--- config.mk ---
export PLATFORM = ihp-sg13g2
export DESIGN_NAME = montgomery_reduce_arbiter
export DESIGN_NICKNAME = d
export VERILOG_FILES = /design/src/rtl/mr_arb_pkg.sv /design/src/rtl/mr_tag_fifo.sv /design/src/rtl/montgomery_reduce_arbiter.sv
export SDC_FILE = /design/constraint.sdc
export NUM_CORES = 1
export LEC_CHECK = 0
export ABC_AREA = 1
export BUFFER_PORTS_ARGS = -buffer_cell sg13g2_buf_1
export CAP_MARGIN = 20
export CORE_AREA = 20 20 147 150
export DETAILED_ROUTE_END_ITERATION = 10
export DIE_AREA = 0 0 167 170
export GPL_TIMING_DRIVEN = 0
export PLACE_DENSITY_LB_ADDON = 0.3
export SLEW_MARGIN = 20
export SYNTH_ARGS = -nofsm -noshare
export SYNTH_HDL_FRONTEND = slang
export SYNTH_SLANG_ARGS = --single-unit
export TNS_END_PERCENT = 100
--- constraint.sdc ---
create_clock -name clk -period 1.6 [get_ports clk]
set_input_delay 0.32 -clock clk [delete_from_list [all_inputs] [get_ports clk]]
set_output_delay 0.32 -clock clk [all_outputs]
set_load 0.01 [all_outputs]
--- src/rtl/mr_arb_pkg.sv ---
// Shared widths, round-robin pick helper and clog2 for the montgomery_reduce arbiter.
// Used by mr_tag_fifo and montgomery_reduce_arbiter (optional macro: MR_ARB_PRIORITY_EN).
package mr_arb_pkg;

  localparam int MR_X_W = 26;
  localparam int MR_Y_W = 15;
  localparam int RR_MAX = 8;

  typedef struct packed {
    logic       found;
    logic [2:0] idx;
  } rr_pick_t;

  function automatic int clog2(input int value);
    int r;
    r = 0;
    for (int i = 0; i < 31; i++) begin
      if ((1 << i) < value) r = i + 1;
    end
    return r;
  endfunction

  // First asserted request at or after ptr, wrapping within the n active requesters.
  function automatic rr_pick_t rr_pick(input logic [RR_MAX-1:0] req,
                                       input logic [2:0] ptr,
                                       input int n);
    rr_pick_t res;
    int k;
    res = '0;
    for (int off = 0; off < RR_MAX; off++) begin
      k = int'(ptr) + off;
      if (k >= n) k = k - n;
      if (off < n && !res.found && req[k[2:0]]) begin
        res.found = 1'b1;
        res.idx   = k[2:0];
      end
    end
    return res;
  endfunction

endpackage

--- src/rtl/mr_tag_fifo.sv ---
// In-order FIFO of requester tags for reductions in flight; count doubles as the outstanding counter.
// Pointers carry an extra MSB so full and empty are distinguishable without a separate flag.
import mr_arb_pkg::*;

module mr_tag_fifo #(
  parameter int TAG_W = 2,
  parameter int DEPTH = 8,
  parameter int CNT_W = 4
) (
  input  logic             clk,
  input  logic             rst_n,
  input  logic             push,
  input  logic [TAG_W-1:0] push_tag,
  input  logic             pop,
  output logic [TAG_W-1:0] head_tag,
  output logic [CNT_W-1:0] count
);

  localparam int AW = clog2(DEPTH);

  logic [AW:0]      wr_ptr;
  logic [AW:0]      rd_ptr;
  logic [TAG_W-1:0] mem [DEPTH];

  always_ff @(posedge clk or negedge rst_n) begin
    if (!rst_n) begin
      wr_ptr <= '0;
      rd_ptr <= '0;
    end else begin
      if (push) wr_ptr <= wr_ptr + 1'b1;
      if (pop)  rd_ptr <= rd_ptr + 1'b1;
    end
  end

  always_ff @(posedge clk) begin
    if (push) mem[wr_ptr[AW-1:0]] <= push_tag;
  end

  assign head_tag = mem[rd_ptr[AW-1:0]];
  assign count    = CNT_W'(wr_ptr - rd_ptr);

endmodule

--- src/rtl/montgomery_reduce_arbiter.sv ---
// Shares one pipelined montgomery_reduce unit among NUM_REQ requesters and routes results back in order.
// Optional macro MR_ARB_PRIORITY_EN: requester 0 always wins, the rest share round-robin.
import mr_arb_pkg::*;

module montgomery_reduce_arbiter #(
  parameter int NUM_REQ = 4,
  parameter int TAG_W   = 2,
  parameter int DEPTH   = 8,
  parameter int CNT_W   = 4
) (
  input  logic                      clk,
  input  logic                      rst_n,
  input  logic [NUM_REQ-1:0]        req_valid,
  input  logic [NUM_REQ*MR_X_W-1:0] req_X,
  output logic [NUM_REQ-1:0]        req_ready,
  output logic [NUM_REQ-1:0]        resp_valid,
  output logic [MR_Y_W-1:0]         resp_y,
  output logic                      mr_en,
  output logic [MR_X_W-1:0]         mr_X,
  input  logic [MR_Y_W-1:0]         mr_y,
  input  logic                      mr_valid,
  output logic [CNT_W-1:0]          outstanding,
  output logic                      busy
);

  // Handshake: requester i transfers req_X[i] on a cycle where req_valid[i] and req_ready[i]
  // are both high; it holds both stable until then. req_ready is combinational and one-hot.

  logic [RR_MAX-1:0] req_pad;
  logic [TAG_W-1:0]  rr_ptr;
  rr_pick_t          pick;
  logic              full;
  logic              grant;
  logic [TAG_W-1:0]  win;
  logic [TAG_W-1:0]  head_tag;
  logic [CNT_W-1:0]  count;
  logic              pop;

  assign req_pad = RR_MAX'(req_valid);

  always_comb begin
    pick = '0;
`ifdef MR_ARB_PRIORITY_EN
    if (req_valid[0]) begin
      pick.found = 1'b1;
      pick.idx   = '0;
    end else begin
      pick = rr_pick(req_pad & ~RR_MAX'(1), 3'(rr_ptr), NUM_REQ);
    end
`else
    pick = rr_pick(req_pad, 3'(rr_ptr), NUM_REQ);
`endif
  end

  // Full is judged on the pre-pop count, so a same-cycle pop never frees a slot early.
  assign full      = (count == CNT_W'(DEPTH));
  assign grant     = pick.found & ~full & rst_n;
  assign win       = TAG_W'(pick.idx);
  assign req_ready = grant ? (NUM_REQ'(1) << win) : '0;
  assign pop       = mr_valid & (count != '0);

  mr_tag_fifo #(
    .TAG_W (TAG_W),
    .DEPTH (DEPTH),
    .CNT_W (CNT_W)
  ) u_tag_fifo (
    .clk      (clk),
    .rst_n    (rst_n),
    .push     (grant),
    .push_tag (win),
    .pop      (pop),
    .head_tag (head_tag),
    .count    (count)
  );

  always_ff @(posedge clk or negedge rst_n) begin
    if (!rst_n) begin
      rr_ptr     <= '0;
      mr_en      <= 1'b0;
      mr_X       <= '0;
      resp_valid <= '0;
      resp_y     <= '0;
    end else begin
      mr_en <= grant;
      if (grant) begin
        mr_X <= req_X[int'(win)*MR_X_W +: MR_X_W];
`ifdef MR_ARB_PRIORITY_EN
        if (win != '0)
`endif
          rr_ptr <= (win == TAG_W'(NUM_REQ-1)) ? '0 : win + 1'b1;
      end
      resp_valid <= pop ? (NUM_REQ'(1) << head_tag) : '0;
      if (pop) resp_y <= mr_y;
    end
  end

  assign outstanding = count;
  assign busy        = (count != '0);

endmodule
Word-level counts from Yosys, hierarchy flattened
Memory sizes are Yosys's and may differ from the RTL's. Index checks and enable logic that the tools add are counted.

Input bits: 126. Bits in registers: 56. Memory bits (writable): 16. Memories kept: 1. Logic and storage cells: 65. Output and inout bits: 55.

Memories: u_tag_fifo.mem (depth 8, width 2, rd ports 1, clocked after memory_dff 0, wr ports 1, RTL line mr_tag_fifo.sv:23) `logic [TAG_W-1:0] mem [DEPTH];`.

Order comparisons: 8. Reduce and logical (&&, ||, !) cells: 7. Add/sub/neg operators: 11. Muxes and demuxes: 21. Bitwise logic cells: 4. Multipliers: 1. Shift-type cells: 3. Equal/unequal tests: 2.

Operator list (count): $shiftx 104x8->26 (1); $mux 4 (6); $lt 3x4->1 const B (4); $bmux 1 s3 (4); $mux 3 (4); $ge 3x3->1 const B (3); $sub 3x3->3 const B (3); $add 4x1->4 const B (2); $shl 1x2->4 const A (2); $add 2x2->3 const B (2); $mul 2x4->6 const B (1); $mux 1 (6); $eq 4x4->1 const B (1); $reduce_bool 4->1 (1); $sub 4x4->4 (1); $add 2x1->3 const B (1); $and 1x1->1 (3); $ge 2x3->1 const B (1); $logic_and 1x1->1 (3); $logic_not 1->1 (3); $sub 2x3->3 const B (1); $add 2x1->2 const B (1); $eq 2x2->1 const B (1); $mux 2 (1); $not 1->1 (1).

Logic depth before layout (Yosys ltp)
Gate-level depths: netlist (run 1).

Depth after elaboration: 18. Mapped depth: 16. Depth with buffers taken out: 13.

Cells and area by module
Synthesis (run 1) repeated with hierarchy kept, for this count alone.

Cell total of the unflattened synthesis: 541. Area total of the unflattened synthesis: 7774.7 sq um.

By module, submodules not included: montgomery_reduce_arbiter (cells an instance 398, times used 1, area each 5526.7 sq um, seq. area each 2351.5 sq um); mr_tag_fifo (cells an instance 143, times used 1, area each 2248.0 sq um, seq. area each 1175.7 sq um).

Least setup slack after synthesis (run 1)
OpenSTA, ideal clock, no wires.

Path type: in2out. From: input port req_valid[1]. To: output port req_ready[3]. Buffers on the path: 2. Data arrival time: 1.130 ns. Stages: 13. Setup slack: 0.150 ns. Required time: 1.280 ns. Cells stage by stage: inv_1 nor2_1 nor2_1 nor2_1 nor2_2 nand3_1 nand2_1 nor2b_1 buf_4 nor2_2 buf_8 inv_1 nor2_1.

Longest elaborated chain between the ends: 15. Elaborated cells between the ends (all ways): 22. Classes of those cells: 1 x shift; 13 x mux; 2 x bitwise; 6 x reduce/logical.

RTL lines: start: declaration (RTL line montgomery_reduce_arbiter.sv:13) `input logic [NUM_REQ-1:0] req_valid,`; $bmux 1 s3 (RTL line mr_arb_pkg.sv:33) `if (off < n && !res.found && req[k[2:0]]) begin`; $mux 1 (implied by the code) (RTL line mr_arb_pkg.sv:33); $mux 4 (RTL line mr_arb_pkg.sv:33); $logic_not 1->1 (RTL line mr_arb_pkg.sv:33); $logic_and 1x1->1 (RTL line mr_arb_pkg.sv:33); $mux 4 (RTL line mr_arb_pkg.sv:33); $logic_not 1->1 (RTL line mr_arb_pkg.sv:33); $logic_and 1x1->1 (RTL line mr_arb_pkg.sv:33); $mux 4 (RTL line mr_arb_pkg.sv:33); $logic_not 1->1 (RTL line mr_arb_pkg.sv:33); $logic_and 1x1->1 (RTL line mr_arb_pkg.sv:33); $mux 4 (*) (RTL line mr_arb_pkg.sv:33); $and 1x1->1 (2 in series) (RTL line montgomery_reduce_arbiter.sv:57) `assign grant = pick.found & ~full & rst_n;`; $mux 4 (*) (RTL line montgomery_reduce_arbiter.sv:59) `assign req_ready = grant ? (NUM_REQ'(1) << win) : '0;`; end: declaration (RTL line montgomery_reduce_arbiter.sv:15) `output logic [NUM_REQ-1:0] req_ready,`.

Mark *: on every way between the ends. The rest lies on a longest branch, timed or not. The select of a mux whose other input is x is not followed.

Final worst setup path (run 1)
From: register rr_ptr[0]. To: register mr_X[17].

Longest elaborated chain between the ends: 16. Elaborated cells between the ends (all ways): 37. Classes of those cells: 7 x add/sub; 1 x mul; 4 x order compare; 1 x shift; 16 x mux; 2 x bitwise; 6 x reduce/logical.

RTL lines: start: declaration (RTL line montgomery_reduce_arbiter.sv:30) `logic [TAG_W-1:0] rr_ptr;`; start signal: assignment (RTL line montgomery_reduce_arbiter.sv:90) `rr_ptr <= (win == TAG_W'(NUM_REQ-1)) ? '0 : win + 1'b1;`; parallel branches: the longest is 13 deep, another holds $add 2x1->3; $mux 4 (*) (RTL line mr_arb_pkg.sv:33); $mul 2x4->6 / $and 1x1->1 (equally long branches) (RTL line montgomery_reduce_arbiter.sv:86, montgomery_reduce_arbiter.sv:57); $shiftx 104x8->26 / $and 1x1->1 (equally long branches) (RTL line montgomery_reduce_arbiter.sv:86, montgomery_reduce_arbiter.sv:57); end signal: assignment (RTL line montgomery_reduce_arbiter.sv:86) `mr_X <= req_X[int'(win)*MR_X_W +: MR_X_W];`; end: declaration (RTL line montgomery_reduce_arbiter.sv:19) `output logic [MR_X_W-1:0] mr_X,`.

Every way passes the cells marked *. The select of a mux whose other input is x is not followed. A chain may end at the register's enable or synchronous reset.

==> results.sh, run 1 <==
export IMPL_syn_area_um2=7769
export IMPL_synth_top_cell_area_share_pct=45.40
export IMPL_grt_busiest_layer="Metal2"
export IMPL_drc=0
export IMPL_track_usage_pct=11.53
export IMPL_relSlewSlack_pct=87.90
export IMPL_crit_type="flip-flop to flip-flop"
export IMPL_metal2_usage_pct=29.15
export IMPL_row_count=33
export IMPL_initial_utilization_pct=49.15
export IMPL_drt_wl_total_um=29670
export IMPL_fin_nets=992
export IMPL_synth_area_leaders="dfrbpq_1, nand3_1, nand2_1"
export IMPL_cap_violations=0
export IMPL_tritoncts="done"
export IMPL_post_drt_wl_per_cell_um=34.02
export IMPL_antenna_found_initial=0
export IMPL_initialDrtViolationCount=551
export IMPL_wl_metal2_um=13590
export IMPL_layout_commonest_cell="buf_1"
export IMPL_reg2regPathDepth=24
export IMPL_ys_warn_count=1
export IMPL_critPathMaxFanout=8
export IMPL_hp_start="mr_y[7]"
export IMPL_insertion_delay_ns=0.34
export IMPL_die_h_um=170
export IMPL_io_buffers=180
export IMPL_metal4WireLength_um=3983
export IMPL_cts_path_max_buffers=2
export IMPL_gp_congestion=0.6365
export IMPL_area_delta_synth_final_pct=58.27
export IMPL_tapCellCount=0
export IMPL_fin_ws_ns=-0.6483
export IMPL_diodes=0
export IMPL_die_width_um=167
export IMPL_wl_metal3_um=11920
export IMPL_hold_path_end="resp_y[7]"
export IMPL_syn_area_per_cell_um2=14.58
export IMPL_clock_fmax_mhz=444.8
export IMPL_status="finished with violations"
export IMPL_avgViaCountPerCell=6.322
export IMPL_use_metal4_pct=1.304
export IMPL_drive_above_1_share_pct=25.57
export IMPL_vias=5513
export IMPL_finalSetupTns_ns=-10.86
export IMPL_critPathLaunchType="flip-flop"
export IMPL_first_global_vias=4975
export IMPL_rsz0062_at_grt="yes"
export IMPL_clock_sinks=72
export IMPL_cts_root_buf="buf_4"
export IMPL_finalHoldViolations=0
export IMPL_synth_top_area_cell="dfrbpq_1"
export IMPL_io_pins=181
export IMPL_slew_viol_final=0
export IMPL_hold_path_class="input pin to flip-flop"
export IMPL_cts_htree_levels=4
export IMPL_grt_use_metal3_pct=17.36
export IMPL_ys_seq_elements=72
export IMPL_dpl_hpwl_um=17840
export IMPL_setup_violations=33
export IMPL_grt_overflow_total=0
export IMPL_violations="fanout limit, setup timing"
export IMPL_ys_seq_area_share_pct=45.40
export IMPL_die_area_um2=28390
export IMPL_syn_inst=533
export IMPL_drv_fanout=1
export IMPL_ant_nets=0
export IMPL_crit_path_end_kind="flip-flop"
export IMPL_grt_max_degree=17
export IMPL_core_um2=15810
export IMPL_worstReg2RegStart="rr_ptr[0]"
export IMPL_cp_arrival_ns=2.48
export IMPL_cp_required_ns=1.83
export IMPL_ff2ff_setup_slack_ns=-0.65
export IMPL_min_path_cells=2
export IMPL_layout_common_cells="buf_1, nand3_1, dfrbpq_1"
export IMPL_fill_cells=586
export IMPL_skew_ns=0.01182
export IMPL_clk_pin_slew_ns=0.04
export IMPL_worstMarginPinSlew_ns=0.3034
export IMPL_dr_pass1_iters=5
export IMPL_r2r_end="mr_X[17]"
export IMPL_grt_pass1_wl_um=36640
export IMPL_period_share_pct=140.5
export IMPL_yosysUniqueCellTypes=27
export IMPL_final_min_clock_period_ns=2.248
export IMPL_cts_made_buffers=17
export IMPL_cp_startpoint="rr_ptr[0]"
synth_stat cells, drive strengths merged:
master / number
a21o: 2
a21oi: 27
a221oi: 3
a22oi: 1
buf: 32
dfrbpq: 72
inv: 25
mux2: 16
nand2: 99
nand2b: 15
nand3: 85
nand4: 1
nor2: 71
nor2b: 39
nor3: 11
o21ai: 19
tiehi: 1
xnor2: 11
xor2: 3
critical path, stage by stage, from the launching register on:
cell and delay [ns]:
dfrbpq_2 0.22, buf_8 0.09, buf_16 0.07, xor2_1 0.16, nor2_2 0.07, nor2_2 0.11
nand3_1 0.17, nand2_2 0.07, nor2b_2 0.05, buf_1 0.07, buf_1 0.06, buf_1 0.06
buf_1 0.06, buf_1 0.07, buf_2 0.08, buf_1 0.07, buf_1 0.06, buf_1 0.06
buf_1 0.07, buf_1 0.07, buf_1 0.08, nand3_1 0.05, nand2_1 0.10, nor3_2 0.12
nor2b_1 0.06
cells by family (layout without fill, tap and decap cells):
| logic type | Yosys count | after routing | share of synthesized area, % |
|---|---|---|---|
| AO/OA/AOI/OAI | 52 | 52 | 6.468 |
| XOR/XNOR | 14 | 14 | 2.616 |
| buffers and inverters | 57 | 381 | 7.450 |
| flip-flops | 72 | 72 | 45.40 |
| multiplexers | 16 | 16 | 3.737 |
| other | 1 | 16 | 0.09341 |
| AND/OR/NAND/NOR | 321 | 321 | 34.24 |
routing by layer:
metal,share of wire [%],up-vias
Metal3,40,500
Metal1,-,2465
Metal4,13,19
Metal2,46,2529
Metal5,0.58,-
flip-flops by register name, indices dropped and copies added, names as in the netlist:
register and flops:
mr_X 26, u_tag_fifo.mem 16, resp_y 15, resp_valid 4, u_tag_fifo.rd_ptr 4, u_tag_fifo.wr_ptr 4
rr_ptr 2, mr_en 1
through the flow:
| step | setup WS [ns] | hold WS, ns | cell area [µm²] | cells | utilization, % |
|---|---|---|---|---|---|
| finish | -0.6483 | 0.1674 | 12300 | 872 | 77.79 |
| floorplan | 0.1499 | 0.2657 | 7878 | 548 | - |
| global route | -0.7298 | 0.1341 | 12300 | 872 | 77.79 |
| detailed placement | -0.7563 | 0.2829 | 9460 | 766 | 59.85 |
| global placement | -1.138 | 0.2807 | 9184 | 728 | 58.10 |
| CTS | -0.4105 | 0.1591 | 11330 | 868 | 71.66 |
how the worst max path moves through the flow:
stage,endpoint,slack [ns],depth (start not counted)
after floorplan,req_ready[3],0.15,13
after global placement,req_ready[2],-1.14,9
after detailed placement,req_ready[2],-0.76,15
after CTS,req_ready[2],-0.41,15
after global routing,mr_X[17],-0.73,24
final,mr_X[17],-0.65,24
final cells by class:
cell class | count | area, µm² | area share (%)
Multi-Input combinational cell | 403 | 4024 | 32.73
Sequential cell | 72 | 3534 | 28.74
Timing Repair Buffer | 303 | 3313 | 26.94
Buffer | 28 | 700.4 | 5.696
Clock buffer | 17 | 391.9 | 3.187
Inverter | 25 | 172.4 | 1.402
Tie cell | 16 | 116.1 | 0.9444
Clock inverter | 8 | 43.55 | 0.3541
what timing repair did:
action / CTS / global route
hold buffers: 0 / 0
setup buffers: 110 / 36
gates resized for setup: 143 / 139
setup endpoints to repair: 61 / 73
pin swaps: 33 / 57
Power of run 1 is not shown: default switching activity piles up to over one toggle a cycle in this logic, so the estimate is an artifact.
==> inputs of run 2 (changes only) <==
- CTS_BUF_LIST: default -> sg13g2_buf_8
- clock period: 1.6 -> 2.77 ns (I/O delays scaled with it)
==> run 2 against run 1 <==
Effect of this change: setup slack improved by 0.82 ns; routed wire length decreased by 29%; clock skew shrank 0.0073 ns; final cell count is 9.2% lower; first-iteration DRC count decreased by 59%; register-to-register slack gained 1.3 ns; hold slack better by 0.12 ns; cell area decreased by 19%; the flow finishes with violations (fanout limit); highest routed layer unchanged; via count down 19%; critical path depth is 9 lower; die area unchanged.
==> results.sh, run 2 (synthesized netlist as in run 1, its figures left out) <==
export IMPL_dr_pass1_iters=4
export IMPL_gp_congestion=0.6365
export IMPL_hold_path_class="flip-flop to flip-flop"
export IMPL_die_area_um2=28390
export IMPL_io_buffers=180
export IMPL_layout_common_cells="buf_1, nand2_1, nand3_1"
export IMPL_tapCellCount=0
export IMPL_cp_arrival_ns=2.04
export IMPL_largest_register="mr_X"
export IMPL_initial_utilization_pct=49.15
export IMPL_area_delta_synth_final_pct=27.84
export IMPL_initialDrtViolationCount=224
export IMPL_vias=4438
export IMPL_layout_commonest_cell="buf_1"
export IMPL_die_width_um=167
export IMPL_multi_input_area_um2=3663
export IMPL_post_drt_wl_per_cell_um=26.66
export IMPL_cts_made_buffers=17
export IMPL_relSlewSlack_pct=89.39
export IMPL_hp_start="u_tag_fifo.mem[2][0]"
export IMPL_ant_nets=0
export IMPL_largest_reg_flops=26
export IMPL_cp_required_ns=2.22
export IMPL_fill_cells=862
export IMPL_die_h_um=170
export IMPL_crit_path_end_kind="output pin"
export IMPL_diodes=0
export IMPL_clk_pin_slew_ns=0.03
export IMPL_tritoncts="done"
export IMPL_first_global_vias=4469
export IMPL_path_buf_inv=8
export IMPL_crit_type="flip-flop to output pin"
export IMPL_cts_path_max_buffers=2
export IMPL_final_min_clock_period_ns=2.598
export IMPL_fin_nets=912
export IMPL_drv_fanout=1
export IMPL_violations="fanout limit"
export IMPL_finalHoldViolations=0
export IMPL_status="finished with violations"
export IMPL_track_usage_pct=9.864
export IMPL_drt_wl_total_um=21120
export IMPL_skew_ns=0.004559
export IMPL_cts_htree_levels=4
export IMPL_io_pins=181
export IMPL_worstReg2RegStart="rr_ptr[0]"
export IMPL_dpl_hpwl_um=17840
export IMPL_cpPeakStageDelay_ns=0.21
export IMPL_rsz0062_at_grt="no"
export IMPL_cp_startpoint="rr_ptr[0]"
export IMPL_critPathLaunchType="flip-flop"
export IMPL_crit_slowest_cell="dfrbpq_2"
export IMPL_grt_overflow_total=0
export IMPL_worstMarginPinSlew_ns=0.2661
export IMPL_cp_top_family="buffers and inverters"
export IMPL_insertion_delay_ns=0.23
export IMPL_grt_max_degree=17
export IMPL_period_share_pct=93.77
export IMPL_row_count=33
export IMPL_drive_above_1_share_pct=9.091
export IMPL_cts_root_buf="buf_8"
export IMPL_core_um2=15810
export IMPL_avgViaCountPerCell=5.604
export IMPL_post_route_cell_area_um2=9932
export IMPL_drc=0
export IMPL_slew_viol_final=0
export IMPL_critPathMaxFanout=8
export IMPL_grt_pass1_wl_um=31380
export IMPL_dpl_cell_area_um2=9460
export IMPL_crit_chain="buf_8 > buf_2 > nor2_2 > nor2_1 > nor2_1 > nand4_1 > nor2b_1 > buf_4 > buf_2 > nor2_2 > buf_8 > buf_2 > inv_1 > nor2_1 > buf_1"
export IMPL_cap_violations=0
export IMPL_antenna_found_initial=0
export IMPL_clock_fmax_mhz=385.0
export IMPL_clock_sinks=72
export IMPL_setup_violations=0
export IMPL_area_sequential_um2=3529
export IMPL_postCtsHoldBufs=0
[run 2: changes by cell type in the layout (fill, tap and decap cells not counted), sizes merged]
| cell | delta |
|---|---|
| buf | -80 |
[run 2: layer usage]
| layer | wire length [µm] | vias to the layer above | global-route usage, % |
|---|---|---|---|
| Metal4 | 899 | 2 | 0.4831 |
| Metal1 | - | 2297 | - |
| Metal5 | 41 | - | 0 |
| Metal3 | 9757 | 146 | 16.07 |
| Metal2 | 10420 | 1993 | 23.95 |
[run 2: path summary, 6_finish.rpt]
kind / endpoint / slack, ns / cells after the start
setup / recovery: req_ready[3] / 0.17 / 15
hold / removal: u_tag_fifo.mem[2][0] / 0.29 / 2
setup reg to reg: mr_X[10] / 0.62 / 18
hold reg to reg: u_tag_fifo.mem[2][0] / 0.29 / 2
max in group asynchronous: mr_X[0] / 1.50 / 4
min in group asynchronous: resp_y[7] / 0.70 / 2
[run 2: final cells by class]
cell class / count / share of cell area (%)
multi-input combinational: 403 / 36.88
sequential: 72 / 35.53
inverter: 25 / 1.425
buffer: 32 / 4.403
clock buffer: 17 / 4.037
tie: 16 / 1.169
timing repair buffer: 219 / 16.11
clock inverter: 8 / 0.4384
[run 2: through the flow]
step | util (%) | instances | setup TNS, ns | worst slack (ns) | hold WS (ns)
finish | 62.83 | 792 | 0 | 0.1725 | 0.2887
global route | 62.83 | 792 | 0 | 0.01128 | 0.3014
CTS | 62.68 | 791 | 0 | 0.007963 | 0.2917
detailed placement | 59.85 | 766 | 0 | 0.02970 | 0.2829
global placement | 58.10 | 728 | -2.512 | -0.4363 | 0.2807
floorplan | - | 548 | 0 | 0.8519 | 0.2657
[run 2: what timing repair did]
action / CTS / global route
setup endpoints to repair: 2 / 2
gates resized for setup: 2 / 7
setup buffers: 0 / 1
pin swaps: 0 / 1
[run 2: tightest hold or removal path: cells and delay by family, from the launching register on]
family          cells  cell delay [ns]
flops               1             0.18
simple gates        1             0.04
compound gates      1             0.04
Power of run 2 is left out for the same reason.
==> inputs of run 3 (changes only) <==
- BUFFER_PORTS_ARGS: -buffer_cell sg13g2_buf_1 -> default
- DONT_BUFFER_PORTS: default -> 1
==> run 3 against run 2 <==
Effect of this change: the flow still finishes with violations (fanout limit); critical path depth down 1; cell area shrank 14%; routed wire length down 9.1%; register-to-register slack got worse by 0.06 ns; sequential share of layout area increased by 5.7 points; die area unchanged; via count shrank 16%; flip-flop and latch count is the same; highest routed layer unchanged.
==> results.sh, run 3 (synthesized netlist as in run 1, its figures left out) <==
export IMPL_drc=0
export IMPL_ff2ff_setup_slack_ns=0.56
export IMPL_crit_path_end_kind="output pin"
export IMPL_multi_input_area_um2=3663
export IMPL_period_share_pct=91.88
export IMPL_grt_pass1_wl_um=27890
export IMPL_dpl_hpwl_um=15960
export IMPL_vias=3741
export IMPL_first_global_vias=3857
export IMPL_worstMarginPinSlew_ns=0.2469
export IMPL_skew_ns=0.006008
export IMPL_finalSetupTns_ns=0
export IMPL_initialDrtViolationCount=131
export IMPL_critPathLaunchType="flip-flop"
export IMPL_drv_fanout=1
export IMPL_core_um2=15810
export IMPL_tritoncts="done"
export IMPL_metal4WireLength_um=505
export IMPL_worstReg2RegStart="rr_ptr[0]"
export IMPL_cap_violations=0
export IMPL_area_sequential_um2=3527
export IMPL_layout_commonest_cell="nand2_1"
export IMPL_cts_setup_buffers=0
export IMPL_hold_path_class="flip-flop to flip-flop"
export IMPL_layout_common_cells="nand2_1, nand3_1, dfrbpq_1"
export IMPL_critPathMaxFanout=8
export IMPL_initial_utilization_pct=49.15
export IMPL_largest_register="mr_X"
export IMPL_fin_nets=722
export IMPL_row_count=33
export IMPL_final_min_clock_period_ns=2.545
export IMPL_fill_cells=910
export IMPL_antenna_found_initial=0
export IMPL_violations="fanout limit"
export IMPL_cts_path_max_buffers=2
export IMPL_slew_viol_final=0
export IMPL_wl_metal2_um=9359
export IMPL_relSlewSlack_pct=90.15
export IMPL_post_drt_wl_per_cell_um=31.90
export IMPL_die_area_um2=28390
export IMPL_wl_metal3_um=9327
export IMPL_drive_above_1_share_pct=11.46
export IMPL_tapCellCount=0
export IMPL_r2r_end="mr_X[7]"
export IMPL_die_h_um=170
export IMPL_insertion_delay_ns=0.22
export IMPL_clock_fmax_mhz=392.9
export IMPL_cp_required_ns=2.22
export IMPL_reg2regPathDepth=19
export IMPL_io_buffers=0
export IMPL_top_layer="Metal5"
export IMPL_track_usage_pct=8.969
export IMPL_grt_overflow_total=0
export IMPL_io_pins=181
export IMPL_die_width_um=167
export IMPL_cp_arrival_ns=1.99
export IMPL_finalHoldViolations=0
export IMPL_diodes=0
export IMPL_crit_type="flip-flop to output pin"
export IMPL_cts_root_buf="buf_8"
export IMPL_setup_violations=0
export IMPL_clk_pin_slew_ns=0.03
export IMPL_cts_made_buffers=17
export IMPL_cts_htree_levels=4
export IMPL_cp_startpoint="rr_ptr[0]"
export IMPL_grt_max_degree=58
export IMPL_avgViaCountPerCell=6.214
export IMPL_gp_congestion=0.6507
export IMPL_clock_sinks=72
export IMPL_endpoint="req_ready[2]"
export IMPL_drt_wl_total_um=19200
export IMPL_status="finished with violations"
export IMPL_largest_reg_flops=26
export IMPL_area_delta_synth_final_pct=10.02
export IMPL_ant_nets=0
export IMPL_rsz0062_at_grt="no"
export IMPL_dr_pass1_iters=5
-- run 3: changes by cell type in the layout (fill, tap and decap cells not counted) --
cell,change
buf_2,-2
buf_1,-188
dfrbpq_2,-1
dfrbpq_1,+1
-- run 3: worst min path at each step --
| stage | startpoint | endpoint | slack [ns] | depth (start not counted) |
|---|---|---|---|---|
| finish | u_tag_fifo.wr_ptr[3] | u_tag_fifo.wr_ptr[3] | 0.29 | 1 |
| global route | u_tag_fifo.mem[5][1] | u_tag_fifo.mem[5][1] | 0.30 | 2 |
| CTS | u_tag_fifo.mem[5][1] | u_tag_fifo.mem[5][1] | 0.29 | 2 |
| detailed placement | u_tag_fifo.mem[5][1] | u_tag_fifo.mem[5][1] | 0.28 | 2 |
| global placement | u_tag_fifo.mem[6][0] | u_tag_fifo.mem[6][0] | 0.28 | 2 |
| floorplan | u_tag_fifo.mem[0][1] | u_tag_fifo.mem[0][1] | 0.27 | 2 |
-- run 3: critical path: stages (launching register included) --
cell and delay [ns]:
dfrbpq_1 0.24, buf_8 0.10, buf_1 0.16, nor2_2 0.09, nor3_2 0.13, nor2_2 0.07, nand2_1 0.06, nand3_1 0.10
nand2_2 0.10, buf_8 0.10, buf_2 0.13, buf_8 0.10, buf_2 0.14, nand2_1 0.12, nor2_2 0.13
-- run 3: per-layer routing --
layer / vias up / GRT usage [%]
Metal3: 98 / 15.28
Metal2: 1719 / 21.21
Metal5: - / 0
Metal4: 2 / 0.1127
Metal1: 1922 / -
-- run 3: area by class of cell --
cell class,instances,share of cell area [%]
multi-input combinational,403,42.86
sequential,72,41.27
buffer,32,5.116
clock buffer,17,4.691
timing repair buffer,29,2.547
inverter,25,1.656
tie,16,1.359
clock inverter,8,0.5094
-- run 3: per-stage QoR --
step,utilization (%),worst slack [ns],cell area (µm²),instances,hold WS [ns]
global placement,49.84,0.6463,7878,548,0.2799
finish,54.07,0.2249,8548,602,0.2872
detailed placement,51.12,0.1683,8081,576,0.2805
floorplan,-,0.8519,7878,548,0.2657
global route,54.07,0.03778,8548,602,0.3013
CTS,53.96,0.01843,8529,601,0.2900
-- run 3: repair_timing --
item	CTS	global route
hold buffers	0	0
endpoints found under the setup margin	1	2
resized for setup	1	5
Power of run 3 is left out for the same reason.
